$ cat src/rtl/sat_decision_pkg.sv
// rtl/sat_decision_pkg.sv - shared types and index helpers for the decision unit
// Contents: FSM state encoding, clog2, and helpers that split a variable index
// into a bitmap word index and a bit-within-word index.
package sat_decision_pkg;

   typedef enum logic [1:0] {
      ST_IDLE      = 2'd0,
      ST_SCAN      = 2'd1,
      ST_WRITEBACK = 2'd2,
      ST_REPORT    = 2'd3
   } state_t;

   function automatic int clog2(input int value);
      int result;
      result = 0;
      for (int i = 0; i < 31; i++) begin
         if ((1 << i) < value) result = i + 1;
      end
      return result;
   endfunction

   function automatic int word_of(input int idx, input int word_w);
      return idx >> clog2(word_w);
   endfunction

   function automatic int bit_of(input int idx, input int word_w);
      return idx & (word_w - 1);
   endfunction

endpackage

$ cat src/rtl/sat_decision_unit_priority_encoder.sv
// rtl/sat_decision_unit_priority_encoder.sv - lowest-set-bit encoder for one bitmap word
// Ports:
//   word   in  WORD_W         bitmap word to encode
//   index  out clog2(WORD_W)  position of the lowest set bit (0 when none)
//   any    out 1              at least one bit of word is set
module priority_encoder_param
   import sat_decision_pkg::*;
#(
   parameter int WORD_W = 8
) (
   input  logic [WORD_W-1:0]        word,
   output logic [clog2(WORD_W)-1:0] index,
   output logic                     any
);

   localparam int IDX_W = clog2(WORD_W);

   // Walk from the top down so the last hit, the lowest set bit, wins.
   always_comb begin
      index = '0;
      any   = 1'b0;
      for (int i = WORD_W - 1; i >= 0; i--) begin
         if (word[i]) begin
            index = IDX_W'(i);
            any   = 1'b1;
         end
      end
   end

endmodule

$ cat src/rtl/sat_decision_unit.sv
// rtl/sat_decision_unit.sv - decision engine picking the lowest free variable
// Ports:
//   clock, reset                  rising-edge clock, asynchronous active-low reset
//   decision_en                   request a decision (IDLE only)
//   clear_en                      mark every variable free, phases to default (IDLE only)
//   release_en, release_var,
//   release_phase                 free one variable and save its phase (IDLE only)
//   busy                          engine is not in IDLE
//   decision_done                 one-cycle completion pulse
//   var_out, assignment           chosen variable and its polarity
//   no_free                       last request found every variable assigned
module sat_decision_unit
   import sat_decision_pkg::*;
#(
   parameter int   WORD_W           = 8,
   parameter int   NUM_WORDS        = 4,
   parameter int   VAR_IDX_W        = 5,
   parameter int   POLARITY_MODE    = 0,
   parameter logic DEFAULT_POLARITY = 1'b0
) (
   input  logic                 clock,
   input  logic                 reset,
   input  logic                 decision_en,
   input  logic                 clear_en,
   input  logic                 release_en,
   input  logic [VAR_IDX_W-1:0] release_var,
   input  logic                 release_phase,
   output logic                 busy,
   output logic                 decision_done,
   output logic [VAR_IDX_W-1:0] var_out,
   output logic                 assignment,
   output logic                 no_free
);

   localparam int NUM_VARS = WORD_W * NUM_WORDS;
   localparam int BIT_W    = clog2(WORD_W);
   localparam int WIDX_W   = VAR_IDX_W - BIT_W;
   localparam logic [WIDX_W-1:0] LAST_WORD = WIDX_W'(NUM_WORDS - 1);

   state_t state_q, state_d;

   logic [WORD_W-1:0]   free_q [NUM_WORDS];
   logic [NUM_VARS-1:0] phase_q;
   logic [WIDX_W-1:0]   hint_q;
   logic [WIDX_W-1:0]   ptr_q;
   logic [BIT_W-1:0]    bit_q;
   logic                found_q;

   logic [BIT_W-1:0]     enc_index;
   logic                 enc_any;
   logic [WIDX_W-1:0]    rel_word;
   logic [BIT_W-1:0]     rel_bit;
   logic [WIDX_W-1:0]    rel_hint;
   logic [WORD_W-1:0]    word_after;
   logic [VAR_IDX_W-1:0] chosen;

   priority_encoder_param #(.WORD_W(WORD_W)) u_encoder (
      .word  (free_q[ptr_q]),
      .index (enc_index),
      .any   (enc_any)
   );

   assign rel_word   = WIDX_W'(word_of(int'(release_var), WORD_W));
   assign rel_bit    = BIT_W'(bit_of(int'(release_var), WORD_W));
   assign rel_hint   = (rel_word < hint_q) ? rel_word : hint_q;
   assign word_after = free_q[ptr_q] & ~(WORD_W'(1) << bit_q);
   assign chosen     = {ptr_q, bit_q};

   assign busy          = (state_q != ST_IDLE);
   assign decision_done = (state_q == ST_REPORT);

   always_ff @(posedge clock or negedge reset) begin
      if (!reset) state_q <= ST_IDLE;
      else        state_q <= state_d;
   end

   // An exhausted scan still passes through WRITEBACK (with nothing to write)
   // so that both outcomes publish their results from the same state.
   always_comb begin
      state_d = state_q;
      case (state_q)
         ST_IDLE:      if (decision_en) state_d = ST_SCAN;
         ST_SCAN:      if (enc_any || ptr_q == LAST_WORD) state_d = ST_WRITEBACK;
         ST_WRITEBACK: state_d = ST_REPORT;
         ST_REPORT:    state_d = ST_IDLE;
         default:      state_d = ST_IDLE;
      endcase
   end

   always_ff @(posedge clock or negedge reset) begin
      if (!reset) begin
         for (int w = 0; w < NUM_WORDS; w++) free_q[w] <= '1;
         phase_q    <= {NUM_VARS{DEFAULT_POLARITY}};
         hint_q     <= '0;
         ptr_q      <= '0;
         bit_q      <= '0;
         found_q    <= 1'b0;
         var_out    <= '0;
         assignment <= DEFAULT_POLARITY;
         no_free    <= 1'b0;
      end else begin
         case (state_q)
            ST_IDLE: begin
               // The bitmap update and the scan start share this edge, so the
               // scan sees the cleared/released state from its first cycle.
               if (clear_en) begin
                  for (int w = 0; w < NUM_WORDS; w++) free_q[w] <= '1;
                  phase_q <= {NUM_VARS{DEFAULT_POLARITY}};
                  hint_q  <= '0;
                  no_free <= 1'b0;
                  if (decision_en) ptr_q <= '0;
               end else if (release_en) begin
                  free_q[rel_word][rel_bit] <= 1'b1;
                  phase_q[release_var]      <= release_phase;
                  hint_q                    <= rel_hint;
                  if (decision_en) ptr_q <= rel_hint;
               end else if (decision_en) begin
                  ptr_q <= hint_q;
               end
            end
            ST_SCAN: begin
               found_q <= enc_any;
               if (enc_any)                 bit_q <= enc_index;
               else if (ptr_q != LAST_WORD) ptr_q <= ptr_q + 1'b1;
            end
            ST_WRITEBACK: begin
               if (found_q) begin
                  free_q[ptr_q][bit_q] <= 1'b0;
                  if (word_after == '0 && ptr_q != LAST_WORD) hint_q <= ptr_q + 1'b1;
                  else                                        hint_q <= ptr_q;
                  var_out    <= chosen;
                  assignment <= (POLARITY_MODE == 1) ? phase_q[chosen] : DEFAULT_POLARITY;
                  no_free    <= 1'b0;
               end else begin
                  no_free <= 1'b1;
               end
            end
            default: ;
         endcase
      end
   end

endmodule
$ cat config.mk
export PLATFORM = ihp-sg13g2
export DESIGN_NAME = sat_decision_unit
export DESIGN_NICKNAME = d
export VERILOG_FILES = /design/src/rtl/sat_decision_pkg.sv /design/src/rtl/sat_decision_unit_priority_encoder.sv /design/src/rtl/sat_decision_unit.sv
export SDC_FILE = /design/constraint.sdc
export NUM_CORES = 1
export LEC_CHECK = 0
export BUFFER_PORTS_ARGS = -buffer_cell sg13g2_buf_2
export CAP_MARGIN = 40
export CORE_ASPECT_RATIO = 1.5
export CORE_MARGIN = 20
export CORE_UTILIZATION = 40
export CTS_CLUSTER_SIZE = 7
export DETAILED_ROUTE_END_ITERATION = 12
export GPL_ROUTABILITY_DRIVEN = 0
export PLACE_DENSITY_LB_ADDON = 0.15
export REMOVE_ABC_BUFFERS = 1
export SYNTH_ARGS = -nofsm -noshare
export SYNTH_HDL_FRONTEND = slang
export SYNTH_SLANG_ARGS = --single-unit
$ cat constraint.sdc
create_clock -name clock -period 1.8 [get_ports clock]
set_input_delay 0.27 -clock clock [delete_from_list [all_inputs] [get_ports clock]]
set_output_delay 0.27 -clock clock [all_outputs]
set_load 0.02 [all_outputs]
$ cat ihp-sg13g2_excerpts/config.mk
# From ihp-sg13g2/config.mk (excerpt)
# The design's config.mk overrides what is set with ?=.
export DONT_USE_CELLS += \
sg13g2_lgcp_1 \
sg13g2_sighold \
sg13g2_slgcp_1 \
sg13g2_dfrbp_2
export IO_PLACER_V ?= Metal2
export IO_PLACER_H ?= Metal3
export MIN_ROUTING_LAYER    ?= Metal2
export MAX_ROUTING_LAYER    ?= Metal5
$ cat ihp-sg13g2_excerpts/tech.lef
# From ihp-sg13g2/lef/sg13g2_tech.lef (excerpt)
LAYER Metal2
  TYPE ROUTING ;
  DIRECTION VERTICAL ;
  PITCH 0.48 ;
  WIDTH 0.20 ;
END Metal2
LAYER Metal3
  TYPE ROUTING ;
  DIRECTION HORIZONTAL ;
  PITCH 0.42 ;
  WIDTH 0.20 ;
END Metal3
LAYER Metal4
  TYPE ROUTING ;
  DIRECTION VERTICAL ;
  PITCH 0.48 ;
  WIDTH 0.20 ;
END Metal4
LAYER Metal5
  TYPE ROUTING ;
  DIRECTION HORIZONTAL ;
  PITCH 0.42 ;
  WIDTH 0.20 ;
END Metal5
# From ihp-sg13g2/lef/sg13g2_stdcell.lef (excerpt)
SITE CoreSite
  CLASS CORE ;
  SIZE 0.48 BY 3.78 ;
END CoreSite
$ cat ihp-sg13g2_excerpts/setRC.tcl
# From ihp-sg13g2/setRC.tcl (excerpt)
# Resistance in kohm and capacitance in pF, per um of wire. Final timing uses extracted values instead.
set_layer_rc -layer Metal2 -resistance 2.53519E-03 -capacitance 1.69121E-04
set_layer_rc -layer Metal3 -resistance 1.54329E-03 -capacitance 1.82832E-04
set_layer_rc -layer Metal4 -resistance 6.31424E-04 -capacitance 1.66454E-04
set_layer_rc -layer Metal5 -resistance 6.84051E-04 -capacitance 8.57431E-05
set_wire_rc -signal -resistance 2.07259E-03 -capacitance 1.73072E-04
set_wire_rc -clock -resistance 2.48603E-03 -capacitance 1.44812E-04
$ cat ihp-sg13g2_excerpts/cells.lib
/* An excerpt, not the whole library; the values are those that the flow read. It holds, for a
   selection of cell families, the type with the most instances after synthesis of run 1. Some cells
   of the worst setup path after synthesis of run 1 are included. Some of that path's arcs have
   their delay table, with only the index points near the path's slews and loads. Of an arc's
   conditions, only those that set its delay on the path are kept. Other cells, attributes and
   tables are omitted. */
/* ihp-sg13g2/lib/sg13g2_stdcell_typ_1p20V_25C.lib */
library (sg13g2_stdcell_typ_1p20V_25C) {
  delay_model : table_lookup;
  capacitive_load_unit (1,pf);
  leakage_power_unit : "1pW";
  time_unit : "1ns";
  voltage_unit : "1V";
  input_threshold_pct_fall : 50;
  input_threshold_pct_rise : 50;
  nom_temperature : 25;
  nom_voltage : 1.2;
  output_threshold_pct_fall : 50;
  output_threshold_pct_rise : 50;
  slew_lower_threshold_pct_fall : 20;
  slew_lower_threshold_pct_rise : 20;
  slew_upper_threshold_pct_fall : 80;
  slew_upper_threshold_pct_rise : 80;
  operating_conditions (sg13g2_stdcell_typ_1p20V_25C) {
    process : 1;
    temperature : 25;
    voltage : 1.2;
  }
  lu_table_template (TIMING_DELAY_7x7ds1) {
    variable_1 : input_net_transition;
    variable_2 : total_output_net_capacitance;
  }
  cell (sg13g2_a21o_1) {
    area : 12.7008;
    pin (X) {
      direction : "output";
      function : "((A1*A2)+B1)";
      timing () {
        related_pin : "B1";
        timing_sense : positive_unate;
        timing_type : combinational;
        when : "(A1 * !A2)";
        cell_fall (TIMING_DELAY_7x7ds1) {
          index_1 ("0.0186, 0.0966");
          index_2 ("0.001, 0.0234");
          values ( \
            "0.0901402, 0.154753", \
            "0.12255, 0.187535" \
          );
        }
      }
    }
    pin (A1) {
      direction : "input";
      capacitance : 0.00271758;
    }
    pin (A2) {
      direction : "input";
      capacitance : 0.00280734;
    }
    pin (B1) {
      direction : "input";
      capacitance : 0.00263163;
    }
  }
  cell (sg13g2_a21oi_1) {
    area : 9.072;
    cell_leakage_power : 114.477;
    pin (Y) {
      direction : "output";
      function : "!((A1*A2)+B1)";
    }
    pin (A1) {
      direction : "input";
      capacitance : 0.00301392;
    }
    pin (A2) {
      direction : "input";
      capacitance : 0.00304949;
    }
    pin (B1) {
      direction : "input";
      capacitance : 0.00287829;
    }
  }
  cell (sg13g2_and2_2) {
    area : 10.8864;
    pin (X) {
      direction : "output";
      function : "(A*B)";
      timing () {
        related_pin : "A";
        timing_sense : positive_unate;
        timing_type : combinational;
        cell_rise (TIMING_DELAY_7x7ds1) {
          index_1 ("0.0186, 0.0966");
          index_2 ("0.001, 0.0468, 0.078");
          values ( \
            "0.0820807, 0.159907, 0.203916", \
            "0.118442, 0.19711, 0.241118" \
          );
        }
      }
    }
    pin (A) {
      direction : "input";
      capacitance : 0.00253864;
    }
    pin (B) {
      direction : "input";
      capacitance : 0.00255322;
    }
  }
  cell (sg13g2_dfrbpq_1) {
    area : 48.9888;
    cell_leakage_power : 510.516;
    pin (Q) {
      direction : "output";
      function : "IQ";
    }
    pin (CLK) {
      direction : "input";
      capacitance : 0.00276968;
    }
    pin (D) {
      direction : "input";
      capacitance : 0.00141962;
    }
    pin (RESET_B) {
      direction : "input";
      capacitance : 0.00508666;
    }
    ff (IQ,IQN) {
      clear : "RESET_B'";
      clocked_on : "CLK";
      next_state : "D";
    }
  }
  cell (sg13g2_nand2_1) {
    area : 7.2576;
    cell_leakage_power : 81.2456;
    pin (Y) {
      direction : "output";
      function : "!(A*B)";
    }
    pin (A) {
      direction : "input";
      capacitance : 0.00288593;
    }
    pin (B) {
      direction : "input";
      capacitance : 0.00297812;
    }
  }
  cell (sg13g2_nand2_2) {
    area : 10.8864;
    pin (Y) {
      direction : "output";
      function : "!(A*B)";
      timing () {
        related_pin : "A";
        timing_sense : negative_unate;
        timing_type : combinational;
        cell_fall (TIMING_DELAY_7x7ds1) {
          index_1 ("0.0186, 0.0966");
          index_2 ("0.001, 0.0468, 0.078");
          values ( \
            "0.027759, 0.128487, 0.194985", \
            "0.0486642, 0.169885, 0.237191" \
          );
        }
      }
    }
    pin (A) {
      direction : "input";
      capacitance : 0.00559162;
    }
    pin (B) {
      direction : "input";
      capacitance : 0.00571313;
    }
  }
  cell (sg13g2_nor2b_2) {
    area : 12.7008;
    pin (Y) {
      direction : "output";
      function : "!(A+!B_N)";
      timing () {
        related_pin : "B_N";
        timing_sense : positive_unate;
        timing_type : combinational;
        cell_rise (TIMING_DELAY_7x7ds1) {
          index_1 ("0.0186, 0.0966, 0.174");
          index_2 ("0.001, 0.0468");
          values ( \
            "0.0785573, 0.213982", \
            "0.116584, 0.252127", \
            "0.14183, 0.278166" \
          );
        }
      }
    }
    pin (A) {
      direction : "input";
      capacitance : 0.00567165;
    }
    pin (B_N) {
      direction : "input";
      capacitance : 0.00268047;
    }
  }
  cell (sg13g2_o21ai_1) {
    area : 9.072;
    cell_leakage_power : 126.64;
    pin (Y) {
      direction : "output";
      function : "!((A1+A2)*B1)";
      timing () {
        related_pin : "A2";
        timing_sense : negative_unate;
        timing_type : combinational;
        cell_rise (TIMING_DELAY_7x7ds1) {
          index_1 ("0.0186, 0.0966, 0.174");
          index_2 ("0.001, 0.0234");
          values ( \
            "0.0584838, 0.216364", \
            "0.0878974, 0.251992", \
            "0.108542, 0.286795" \
          );
        }
      }
    }
    pin (A1) {
      direction : "input";
      capacitance : 0.00337155;
    }
    pin (A2) {
      direction : "input";
      capacitance : 0.0033406;
    }
    pin (B1) {
      direction : "input";
      capacitance : 0.00320963;
    }
  }
}
The excerpt's cells in the synthesized netlist of run 1.
Cells by type: o21ai_1 (count 82, total area 743.9 µm²); dfrbpq_1 (count 48, total area 2351.5 µm²); a21oi_1 (count 41, total area 372.0 µm²); nand2_1 (count 21, total area 152.4 µm²); a21o_1 (count 4, total area 50.8 µm²); nand2_2 (count 2, total area 21.8 µm²); nor2b_2 (count 1, total area 12.7 µm²); and2_2 (count 1, total area 10.9 µm²); other types (19) (count 127, total area 1389.6 µm²); total (count 327, total area 5105.5 µm²).

Worst setup path after synthesis of run 1, arc by arc. OpenSTA, ideal clock, no wires.

Kind: register -> register. Clock arrival at the launching flip-flop: 0.0000 ns.

Arc by arc: dfrbpq_1 (timing arc CLK->Q, edge in and out rise->fall, input slew 0.0000 ns, fanout 2, output load 0.0234 pF, arc delay 0.2002 ns); buf_16 (timing arc A->X, edge in and out fall->fall, input slew 0.0788 ns, fanout 10, output load 0.0550 pF, arc delay 0.1015 ns); mux4_1 (timing arc S0->X, edge in and out fall->rise, input slew 0.0281 ns, fanout 5, output load 0.0175 pF, arc delay 0.2398 ns); nand2_2 (timing arc A->Y, edge in and out rise->fall, input slew 0.0905 ns, fanout 2, output load 0.0059 pF, arc delay 0.0599 ns); o21ai_1 (timing arc A2->Y, edge in and out fall->rise, input slew 0.0432 ns, fanout 2, output load 0.0057 pF, arc delay 0.1012 ns); and2_2 (timing arc A->X, edge in and out rise->rise, input slew 0.0952 ns, fanout 4, output load 0.0126 pF, arc delay 0.1377 ns); nor2b_2 (timing arc B_N->Y, edge in and out rise->rise, input slew 0.0461 ns, fanout 4, output load 0.0140 pF, arc delay 0.1305 ns); mux2_1 (timing arc S->X, edge in and out rise->fall, input slew 0.0810 ns, fanout 1, output load 0.0026 pF, arc delay 0.1699 ns); a21o_1 (timing arc B1->X, edge in and out fall->fall, input slew 0.0357 ns, fanout 1, output load 0.0014 pF, arc delay 0.0985 ns).

Arrival time: 1.2391 ns. Data required time: 1.6811 ns. Slack: 0.4420 ns.

==> results of run 1 <==
registers in the layout (all words and copies together) (netlist names):
register	count
hint_q	2
var_out	5
state_q	2
found_q	1
no_free	1
free_q	32
ptr_q	2
bit_q	3
worst max-delay path by stage:
stage | from | to | slack (ns) | cells after the start
floorplan | clear_en | free_q[11] | 0.04 | 5
global placement | ptr_q[1] | ptr_q[0] | 0.15 | 8
detailed placement | ptr_q[1] | ptr_q[0] | 0.14 | 8
CTS | ptr_q[1] | ptr_q[0] | 0.11 | 8
global route | ptr_q[0] | ptr_q[0] | 0.03 | 8
finish | ptr_q[0] | ptr_q[0] | 0.18 | 8
synth_stat cells:
| master | number | area [sq um] |
|---|---|---|
| nand3_1 | 8 | 72.58 |
| and2_1 | 4 | 36.29 |
| nand2_2 | 2 | 21.77 |
| mux4_1 | 8 | 304.8 |
| mux2_1 | 7 | 127.0 |
| a221oi_1 | 2 | 29.03 |
| nor2b_2 | 1 | 12.70 |
| buf_1 | 15 | 108.9 |
| nor2_1 | 13 | 94.35 |
| nor2b_1 | 12 | 108.9 |
| tielo | 1 | 7.258 |
| or2_1 | 3 | 27.22 |
| and4_1 | 1 | 14.52 |
| nand3b_1 | 1 | 12.70 |
| nor3_1 | 11 | 99.79 |
| and2_2 | 1 | 10.89 |
| buf_2 | 4 | 36.29 |
| o21ai_1 | 82 | 743.9 |
| inv_1 | 21 | 114.3 |
| buf_16 | 1 | 45.36 |
| nand4_1 | 2 | 21.77 |
| nand2_1 | 21 | 152.4 |
| nand2b_1 | 7 | 63.50 |
| dfrbpq_1 | 48 | 2351 |
| a21oi_1 | 41 | 372.0 |
| a21o_1 | 4 | 50.80 |
| a22oi_1 | 6 | 65.09 |
worst register-to-register path, delay by kind of cell, from the launching register on:
kind / cells / stage delay, ns
flip-flops: 1 / 0.30
AO/OA/AOI/OAI: 2 / 0.23
multiplexers: 2 / 0.38
buffers and inverters: 1 / 0.21
AND/OR/NAND/NOR: 3 / 0.38
final cells by class:
cell class,count,area [sq um]
clock buffer,9,130.6
fill,768,6588
inverter,21,114.3
multi-input combinational,237,2442
sequential,48,2353
tie,1,7.258
timing repair buffer,60,493.5
layer usage:
metal   wire, um  up-vias
Metal5         0        -
Metal4       710        0
Metal3      4458       77
Metal2      5684     1213
Metal1         -     1303
cell families (layout without fill, tap and decap cells):
kind of cell | count (synthesis) | count (layout) | share of synthesized area [%]
and+or+nand+nor | 87 | 87 | 14.68
other | 1 | 1 | 0.1422
buffers and inverters | 41 | 90 | 5.970
AOI/OAI and AO/OA | 135 | 135 | 24.69
muxes | 15 | 15 | 8.458
DFF | 48 | 48 | 46.06
power groups by stage:
stage | Sequential (W) | Clock [W] | Combinational, W
after global routing | 0.00203 | 0.000450 | 0.00146
final | 0.00201 | 0.000402 | 0.00133
after detailed placement | 0.00202 | 0 | 0.00132
after floorplan | 0.00206 | 0 | 0.000817
after global placement | 0.00203 | 0 | 0.00132
after CTS | 0.00200 | 0.000414 | 0.00133
through the flow:
stage,hold slack (ns),util [%],total power [W]
6_report,0.2504,45.68,0.003734
2_1_floorplan,0.2697,-,0.002874
4_1_cts,0.2453,45.67,0.003747
3_5_place_dp,0.2847,44.59,0.003343
5_1_grt,0.2649,45.68,0.003947
3_3_place_gp,0.2735,44.59,0.003347
what timing repair did:
| item | in CTS | in global routing |
|---|---|---|
| setup buffers | 0 | 0 |
| gates resized for setup | 0 | 1 |
| setup endpoints to repair | 0 | 1 |
==> metrics.md, run 1 <==
| Metric | Value |
|---|---|
| Status | `complete, no violations` |
| First-pass GRT wire length | `17190 um` |
| Seq/Total Area, Yosys | `46.06%` |
| Grt Metal3 use | `9.249%` |
| Netlist cell types | `27` |
| Min-delay src | `decision_en` |
| Int Power | `0.002614 W` |
| R2r setup slk | `0.18 ns` |
| Num CTS Buffers | `9` |
| Nets@finish | `389` |
| Ant diodes | `0` |
| Final Cycle Share | `90.13%` |
| Initial DRC count | `162` |
| Initial antenna violation count | `0` |
| Top delay family on crit path | `multiplexers` |
| Syn Area/Cell | `15.61 sq um` |
| Post-DP HPWL | `8542 um` |
| Min Clock Period, post-route | `1.622 ns` |
| Number of nets with antenna violations after routing | `0` |
| CP Class | `reg2reg` |
| Wirelength, routed | `10850 um` |
| Worst slew margin | `84.97%` |
| Slew Limit Fails | `0` |
| GR Layer Usage Metal4 | `0.08107%` |
| Buf+Inv Stages, Crit Path | `1` |
| Hold EP | `state_q[0]` |
| DP Area | `5409 sq um` |
| Critical path peak fanout | `8` |
| H-tree depth | `3` |
| Sw Share | `29.98%` |
| Pin count of the biggest net entering global routing | `9` |
| Fmax | `616.4 MHz` |
| Die area | `23590 sq um` |
| Inst Count DP | `367` |
| WL per Instance | `28.86 um` |
| Hold Buf Count CTS | `0` |
| Non-Filler Instances | `376` |
| Max-cap violations | `0` |
| Largest stage delay, worst path | `0.30 ns` |
| Busiest grt layer | `Metal2` |
| Share of layout cells above drive strength 1 | `10.11%` |
| Skew-Pair Late Insertion Delay | `0.24 ns` |
| Number of global-route vias before repair | `2563` |
| Worst Hold Depth | `3` |
| # port buffers | `17` |
| Final hold vios | `0` |
| Critical path's slowest cell | `dfrbpq_1` |
| Initial Utilization | `42.09%` |
| Max Root-Sink Buffers | `2` |
| TAP cells | `0` |
| Metal2 Track Usage GR | `18.73%` |
| Hold/Removal Path Class | `in2reg` |
| Part of the power in registers | `53.7%` |
| Clock Power Share | `10.8%` |
| Post-Syn Instances | `327` |
| Core ar. | `12130 sq um` |
| Leak | `428.2 nW` |
| Dpl ws | `0.1375 ns` |
| Grt ovf | `0` |
| I/O Pins | `20` |
| Reg2Reg Depth | `8` |
| Commonest non-fill, non-tap cell in the layout | `o21ai_1` |
| DRT Pass-1 Iters | `4` |
| Final setup viols | `0` |
| Final Skew | `0.008375 ns` |
| Synthesized area | `5106 sq um` |
| CP Data Required Time | `1.93 ns` |
| Commonest cells after routing, fill and taps aside | `o21ai_1, dfrbpq_1, a21oi_1` |
| Crit Reg-Reg Endpoint | `ptr_q[0]` |
| CTS sink cnt | `48` |
| VDD IR max | `3955 uV` |
| Setup ws final | `0.1776 ns` |
| Via count | `2593` |
| CTS tree | `done` |
| DR vias/cell | `6.896` |
| Comb pwr share | `35.5%` |
| Die height | `178.4 um` |
| Layout area overhead | `8.529%` |
| Reg2reg start | `ptr_q[0]` |
| Critical-path cell list | `buf_1 -> mux4_1 -> nand2_2 -> o21ai_1 -> and2_2 -> nor2b_2 -> mux2_1 -> a21o_1` |
| Switch Pwr | `0.001119 W` |
| Startpoint Class | `flip-flop` |
| RSZ-0062 raised after global routing | `false` |
| Pwr Density | `673.9 nW/um^2` |
| Cell row count | `35` |
| Setup_tns | `0 ns` |
| Max-fanout violation count | `0` |
| CTS root buf | `buf_4` |
| Finished Cell Area | `5541 sq um` |
| DRC Markers | `0` |
| Total track usage | `6.687%` |
| Worst-path clk slew | `0.05 ns` |
| FF+latch count, synth | `48` |
| CP arrival | `1.75 ns` |
| CP endpoint kind | `flip-flop` |
| Slew @ Worst Pin | `0.3770 ns` |
| Ys Warns | `1` |
| Die Width | `132.2 um` |
No activity file was read; power rests on OpenSTA's default activity.
==> run 2, diff against run 1 <==
--- a/config.mk
+++ b/config.mk
@@ -9,12 +9,11 @@
 export CAP_MARGIN = 40
 export CORE_ASPECT_RATIO = 1.5
 export CORE_MARGIN = 20
-export CORE_UTILIZATION = 40
+export CORE_UTILIZATION = 51
 export CTS_CLUSTER_SIZE = 7
 export DETAILED_ROUTE_END_ITERATION = 12
 export GPL_ROUTABILITY_DRIVEN = 0
 export PLACE_DENSITY_LB_ADDON = 0.15
-export REMOVE_ABC_BUFFERS = 1
 export SYNTH_ARGS = -nofsm -noshare
 export SYNTH_HDL_FRONTEND = slang
 export SYNTH_SLANG_ARGS = --single-unit
==> constraint.sdc (replaced) <==
create_clock -name clock -period 1.61 [get_ports clock]
set_input_delay 0.2415 -clock clock [delete_from_list [all_inputs] [get_ports clock]]
set_output_delay 0.2415 -clock clock [all_outputs]
set_load 0.02 [all_outputs]
==> run 2 against run 1 <==
Against the previous run: fmax increased by 6.6%; global-route usage increased by 0.90 points; final cell count increased by 1.9%; clock power increased by 12%; clock skew decreased by 0.0011 ns; critical path depth unchanged; routed wire length decreased by 5.9%; critical path type unchanged; critical endpoint unchanged.
==> metrics.md, run 2 (synthesized netlist as in run 1, its figures left out) <==
| Metric | Value |
|---|---|
| Metal2 WL | `5343 um (-6.0%)` |
| Post-DP HPWL | `8110 um (-5.1%)` |
| TAP cells | `0 (unchanged)` |
| Sw Share | `29.59% (-0.38 points)` |
| Metal4 Wirelength | `805 um (+13%)` |
| Via count | `2585 (-0.31%)` |
| Metal3 wire length | `4032 um (-9.6%)` |
| Nets@finish | `396 (+1.8%)` |
| Initial DRC count | `188 (+16%)` |
| Die Width | `121.7 um (-8.0%)` |
| Skew-Pair Late Insertion Delay | `0.23 ns (about the same)` |
| Largest stage delay, worst path | `0.30 ns (about the same)` |
| Max Root-Sink Buffers | `2 (unchanged)` |
| Wirelength, routed | `10210 um (-5.9%)` |
| Part of the power in registers | `53.1% (-0.6 points)` |
| Hold Buf Count CTS | `0 (unchanged)` |
| Leak | `269.6 nW (-37%)` |
| Slew @ Worst Pin | `0.4678 ns (+0.09087 ns)` |
| Min Clock Period, post-route | `1.523 ns (-0.09979 ns)` |
| Pin count of the biggest net entering global routing | `9 (unchanged)` |
| Share of layout cells above drive strength 1 | `9.399% (-0.71 points)` |
| Final setup viols | `0 (unchanged)` |
| Final hold vios | `0 (unchanged)` |
| DRT Pass-1 Iters | `4 (unchanged)` |
| Crit Reg-Reg Endpoint | `ptr_q[0]` |
| Worst-path clk slew | `0.05 ns (about the same)` |
| # port buffers | `17 (unchanged)` |
| Buf+Inv Stages, Crit Path | `1 (unchanged)` |
| CP arrival | `1.65 ns (-0.10 ns)` |
| Min-delay src | `decision_en` |
| Layout area overhead | `9.559%` |
| Critical-path cell list | `buf_4 -> mux4_1 -> nand2_2 -> o21ai_1 -> and2_2 -> nor2b_2 -> mux2_1 -> a21o_1` |
| Top delay family on crit path | `multiplexers` |
| DR vias/cell | `6.749 (-2.1%)` |
| CP endpoint kind | `flip-flop` |
| Status | `complete, no violations` |
| R2r setup slk | `0.09 ns (-0.09 ns)` |
| Hold EP | `state_q[0]` |
| Critical path's slowest cell | `mux4_1` |
| First-pass GRT wire length | `16410 um (-4.5%)` |
| Reg2Reg Depth | `8 (unchanged)` |
| H-tree depth | `3 (unchanged)` |
| Largest register FFs | `32 (unchanged)` |
| CTS tree | `done` |
| Clock Power Share | `10.8% (about the same)` |
| Fill count | `523 (-32%)` |
| Worst slew margin | `81.34% (-3.6 points)` |
| Startpoint Class | `flip-flop` |
| Total track usage | `7.590% (+0.90 points)` |
| Most flops, register | `free_q` |
| Hold/Removal Path Class | `in2reg` |
| Final Cycle Share | `94.57% (+4.4 points)` |
| Ant diodes | `0 (unchanged)` |
| CP Data Required Time | `1.73 ns (-0.20 ns)` |
| DRC Markers | `0 (unchanged)` |
| Pwr Density | `747.3 nW/um^2 (+11%)` |
| I/O Pins | `20 (unchanged)` |
| Die area | `19780 sq um (-16%)` |
| Critical path peak fanout | `5 (-3)` |
| Die height | `162.5 um (-8.9%)` |
| Number of global-route vias before repair | `2522 (-1.6%)` |
| CTS sink cnt | `48 (unchanged)` |
| Setup_tns | `0 ns (unchanged)` |
| Syn_nets | `338` |
| Finished Cell Area | `5594 sq um (+0.95%)` |
| Max-fanout violation count | `0 (unchanged)` |
| Commonest cells after routing, fill and taps aside | `o21ai_1, dfrbpq_1, buf_1` |
| CP Class | `reg2reg` |
| Num CTS Buffers | `9 (unchanged)` |
| DP Area | `5461 sq um (+0.97%)` |
| Cell row count | `31 (-11%)` |
| Core ar. | `9506 sq um (-22%)` |
| RSZ-0062 raised after global routing | `false` |
| Int Power | `0.002943 W (+13%)` |
| Inst Count DP | `374 (+1.9%)` |
| Initial Utilization | `53.71% (+12 points)` |
| Commonest non-fill, non-tap cell in the layout | `o21ai_1` |
| Fmax | `656.8 MHz (+6.6%)` |
| Comb pwr share | `36.1% (+0.6 points)` |
| CTS root buf | `buf_4` |
| Pwr Total | `0.004180 W (+12%)` |
| Hold_ws | `0.2200 ns (-0.03046 ns)` |
| Number of nets with antenna violations after routing | `0 (unchanged)` |
| VDD IR max | `7763 uV (+96%)` |
| Regs by FF count | `free_q: 32 flops, var_out: 5 flops, bit_q: 3 flops` |
| Initial antenna violation count | `0 (unchanged)` |
| Worst Hold Depth | `3 (unchanged)` |
| Non-Filler Instances | `383 (+1.9%)` |
| Reg2reg start | `ptr_q[1]` |
| Grt ovf | `0 (unchanged)` |
| Slew Limit Fails | `0 (unchanged)` |
| Final Skew | `0.007263 ns (-0.001113 ns)` |
| WL per Instance | `26.67 um (-7.6%)` |
| Switch Pwr | `0.001237 W (+11%)` |
| Max-cap violations | `0 (unchanged)` |
[run 2: cell type report]
cell class | instances | area, sq um | share of cell area, %
multi-input combinational | 237 | 2442 | 43.66
sequential | 48 | 2353 | 42.07
timing repair buffer | 67 | 546.1 | 9.763
clock buffer | 9 | 130.6 | 2.335
inverter | 21 | 114.3 | 2.043
tie | 1 | 7.258 | 0.1297
[run 2: what timing repair did]
item / CTS / global route
gates resized for setup: 0 / 1
endpoints found under the setup margin: 0 / 2
setup buffers: 0 / 0
[run 2: how the worst max path moves through the flow]
stage | to | cells after the start | start | slack, ns
2_1_floorplan | ptr_q[0] | 8 | ptr_q[1] | 0.25
6_report | ptr_q[0] | 8 | ptr_q[1] | 0.09
3_3_place_gp | ptr_q[0] | 8 | ptr_q[0] | 0.10
4_1_cts | ptr_q[0] | 8 | ptr_q[0] | 0.05
3_5_place_dp | ptr_q[0] | 8 | ptr_q[0] | 0.07
5_1_grt | ptr_q[0] | 8 | ptr_q[1] | 0.04
[run 2: metrics by stage]
| step | util (%) | worst slack [ns] |
|---|---|---|
| after floorplan | - | 0.2520 |
| after global placement | 57.45 | 0.1012 |
| after detailed placement | 57.45 | 0.06589 |
| after CTS | 58.83 | 0.05342 |
| after global routing | 58.85 | 0.03976 |
| final | 58.85 | 0.08744 |
[run 2: metal layers]
metal	share of wire, %	GRT usage (%)	vias up
Metal5	0.31	0	-
Metal4	7.9	0.1653	2
Metal1	-	-	1316
Metal2	52	21.06	1167
Metal3	39	10.29	100
[run 2: worst reg2reg max path: stages, from the launching register on]
cell and delay [ns]:
dfrbpq_1 0.21, buf_4 0.11, mux4_1 0.30, nand2_2 0.09
o21ai_1 0.12, and2_2 0.15, nor2b_2 0.15, mux2_1 0.19
a21o_1 0.10
[run 2: power groups by stage]
stage / combinational [W] / sequential, W / clock [W]
after detailed placement: 0.00150 / 0.00224 / 0
after floorplan: 0.00110 / 0.00219 / 0
after CTS: 0.00151 / 0.00222 / 0.000468
after global routing: 0.00166 / 0.00225 / 0.000513
final: 0.00151 / 0.00222 / 0.000452
after global placement: 0.00150 / 0.00224 / 0
==> run 3, diff against run 2 <==
==> constraint.sdc (replaced) <==
create_clock -name clock -period 1.8 [get_ports clock]
set_input_delay 0.27 -clock clock [delete_from_list [all_inputs] [get_ports clock]]
set_output_delay 0.27 -clock clock [all_outputs]
set_load 0.02 [all_outputs]
==> run 3 against run 2 <==
Against the previous run: via count shrank 0.46%; clock-buffer cell count did not move; critical path type unchanged; clock skew is 0.00081 ns lower; final cell count is 3.4% lower; highest routed layer is now Metal4; register-to-register slack better by 0.09 ns; clock power down 8.4%; die area unchanged; worst setup slack improved by 0.092 ns; non-clock buffer count decreased by 13; sequential share of layout area is 0.87 points higher; largest power group unchanged.
==> metrics.md, run 3 (synthesized netlist as in run 1, its figures left out) <==
| Metric | Value |
|---|---|
| Status | `complete, no violations` |
| Critical path peak fanout | `8 (+3)` |
| Die area | `19780 sq um (unchanged)` |
| Nets@finish | `383 (-3.3%)` |
| Commonest non-fill, non-tap cell in the layout | `o21ai_1` |
| Number of global-route vias before repair | `2407 (-4.6%)` |
| CP Data Required Time | `1.92 ns (+0.19 ns)` |
| CP arrival | `1.74 ns (+0.09 ns)` |
| Worst Hold Depth | `3 (unchanged)` |
| Max layer used | `Metal4` |
| Cell row count | `31 (unchanged)` |
| Total track usage | `7.375% (-0.21 points)` |
| Reg2Reg Depth | `8 (unchanged)` |
| Worst slew margin | `83.03% (+1.7 points)` |
| CTS tree | `done` |
| Initial Utilization | `53.71% (unchanged)` |
| Reg area | `2351 sq um (about the same)` |
| Via count | `2573 (-0.46%)` |
| Hold Buf Count CTS | `0 (unchanged)` |
| Regs by FF count | `free_q: 32 flops, var_out: 5 flops, bit_q: 3 flops` |
| Multi-input gate area | `2442 sq um (unchanged)` |
| Syn_nets | `338 (unchanged)` |
| Max-cap violations | `0 (unchanged)` |
| Ant diodes | `0 (unchanged)` |
| Setup Buffers After CTS | `0 (unchanged)` |
| Hold_ws | `0.2494 ns (+0.02944 ns)` |
| Number of nets with antenna violations after routing | `0 (unchanged)` |
| # port buffers | `17 (unchanged)` |
| Hold/Removal Path Class | `in2reg` |
| Core ar. | `9506 sq um (unchanged)` |
| DRT Pass-1 Iters | `4 (unchanged)` |
| CP Class | `reg2reg` |
| Startpoint Class | `flip-flop` |
| Commonest cells after routing, fill and taps aside | `o21ai_1, dfrbpq_1, a21oi_1` |
| Final setup viols | `0 (unchanged)` |
| Fmax | `617.0 MHz (-6.1%)` |
| Worst-path clk slew | `0.05 ns (about the same)` |
| Hold EP | `state_q[0]` |
| Post-DP HPWL | `7812 um (-3.7%)` |
| Crit Reg-Reg Endpoint | `ptr_q[0]` |
| Die Width | `121.7 um (unchanged)` |
| Max-fanout violation count | `0 (unchanged)` |
| Final Skew | `0.006457 ns (-0.0008055 ns)` |
| Setup_tns | `0 ns (unchanged)` |
| Metal4 Wirelength | `602 um (-25%)` |
| Min-delay src | `decision_en` |
| CTS sink cnt | `48 (unchanged)` |
| Initial DRC count | `184 (-2.1%)` |
| Post_cts resized | `0 (unchanged)` |
| Wirelength, routed | `10140 um (-0.70%)` |
| Layout area overhead | `7.249%` |
| Num CTS Buffers | `9 (unchanged)` |
| Final Util | `57.61% (-1.2 points)` |
| Setup ws final | `0.1793 ns (+0.09190 ns)` |
| Pwr Total | `0.003708 W (-11%)` |
| Grt ovf | `0 (unchanged)` |
| Metal3 wire length | `4070 um (+0.94%)` |
| Metal2 WL | `5470 um (+2.4%)` |
| Most flops, register | `free_q` |
| CP endpoint kind | `flip-flop` |
| DRC Markers | `0 (unchanged)` |
| Slew @ Worst Pin | `0.4254 ns (-0.04243 ns)` |
| R2r setup slk | `0.18 ns (+0.09 ns)` |
| Fill count | `537 (+2.7%)` |
| Max Root-Sink Buffers | `2 (unchanged)` |
| TAP cells | `0 (unchanged)` |
| Skew-Pair Late Insertion Delay | `0.23 ns (about the same)` |
| Reg2reg start | `ptr_q[0]` |
| CTS root buf | `buf_4` |
| Die height | `162.5 um (unchanged)` |
| Final hold vios | `0 (unchanged)` |
| Slew Limit Fails | `0 (unchanged)` |
| RSZ-0062 raised after global routing | `false` |
| Leak | `272.9 nW (+1.2%)` |
| Dpl ws | `0.2123 ns (+0.1465 ns)` |
| H-tree depth | `3 (unchanged)` |
| Largest register FFs | `32 (unchanged)` |
| I/O Pins | `20 (unchanged)` |
| VDD IR max | `4840 uV (-38%)` |
| First-pass GRT wire length | `16030 um (-2.3%)` |
| Pwr Density | `677.2 nW/um^2 (-9.4%)` |
| WL per Instance | `27.41 um (+2.8%)` |
| Min Clock Period, post-route | `1.621 ns (+0.09810 ns)` |
| Initial antenna violation count | `0 (unchanged)` |
| Share of layout cells above drive strength 1 | `9.189% (-0.21 points)` |
| DR vias/cell | `6.954 (+3.0%)` |
| Final Cycle Share | `90.04% (-4.5 points)` |
| Pin count of the biggest net entering global routing | `9 (unchanged)` |
[run 3: worst max-delay path by stage]
stage                     depth (start not counted)     start        to
after floorplan                                   8  ptr_q[1]  ptr_q[0]
after global placement                            8  ptr_q[0]  ptr_q[0]
after detailed placement                          8  ptr_q[0]  ptr_q[0]
after CTS                                         8  ptr_q[0]  ptr_q[0]
after global routing                              8  ptr_q[0]  ptr_q[0]
final                                             8  ptr_q[0]  ptr_q[0]
[run 3: critical path, stage by stage (launching register included)]
cell      delay (ns)
dfrbpq_1        0.35
buf_1           0.22
mux4_1          0.15
nand2_1         0.08
o21ai_1         0.12
and2_2          0.16
nor2b_2         0.15
mux2_1          0.18
a21o_1          0.10
[run 3: metal layers]
layer	GRT usage, %	up-vias
Metal4	0.1653	0
Metal3	10.53	103
Metal5	0	-
Metal1	-	1298
Metal2	19.79	1172
[run 3: layout make-up]
| type | instances | area share [%] |
|---|---|---|
| tie | 1 | 0.1325 |
| inverter | 21 | 2.087 |
| sequential | 48 | 42.94 |
| clock buffer | 9 | 2.386 |
| multi-input combinational | 237 | 44.60 |
| timing repair buffer | 54 | 7.853 |
[run 3: report_power, final]
group,switching (W),internal [W]
sequential,0.000148,0.00183
combinational,0.000734,0.000585
clock,0.000230,0.000184
[run 3: per-stage QoR]
stage	cell area, sq um	cells
floorplan	5106	327
global placement	5345	361
global route	5476	370
detailed placement	5345	361
CTS	5476	370
finish	5476	370
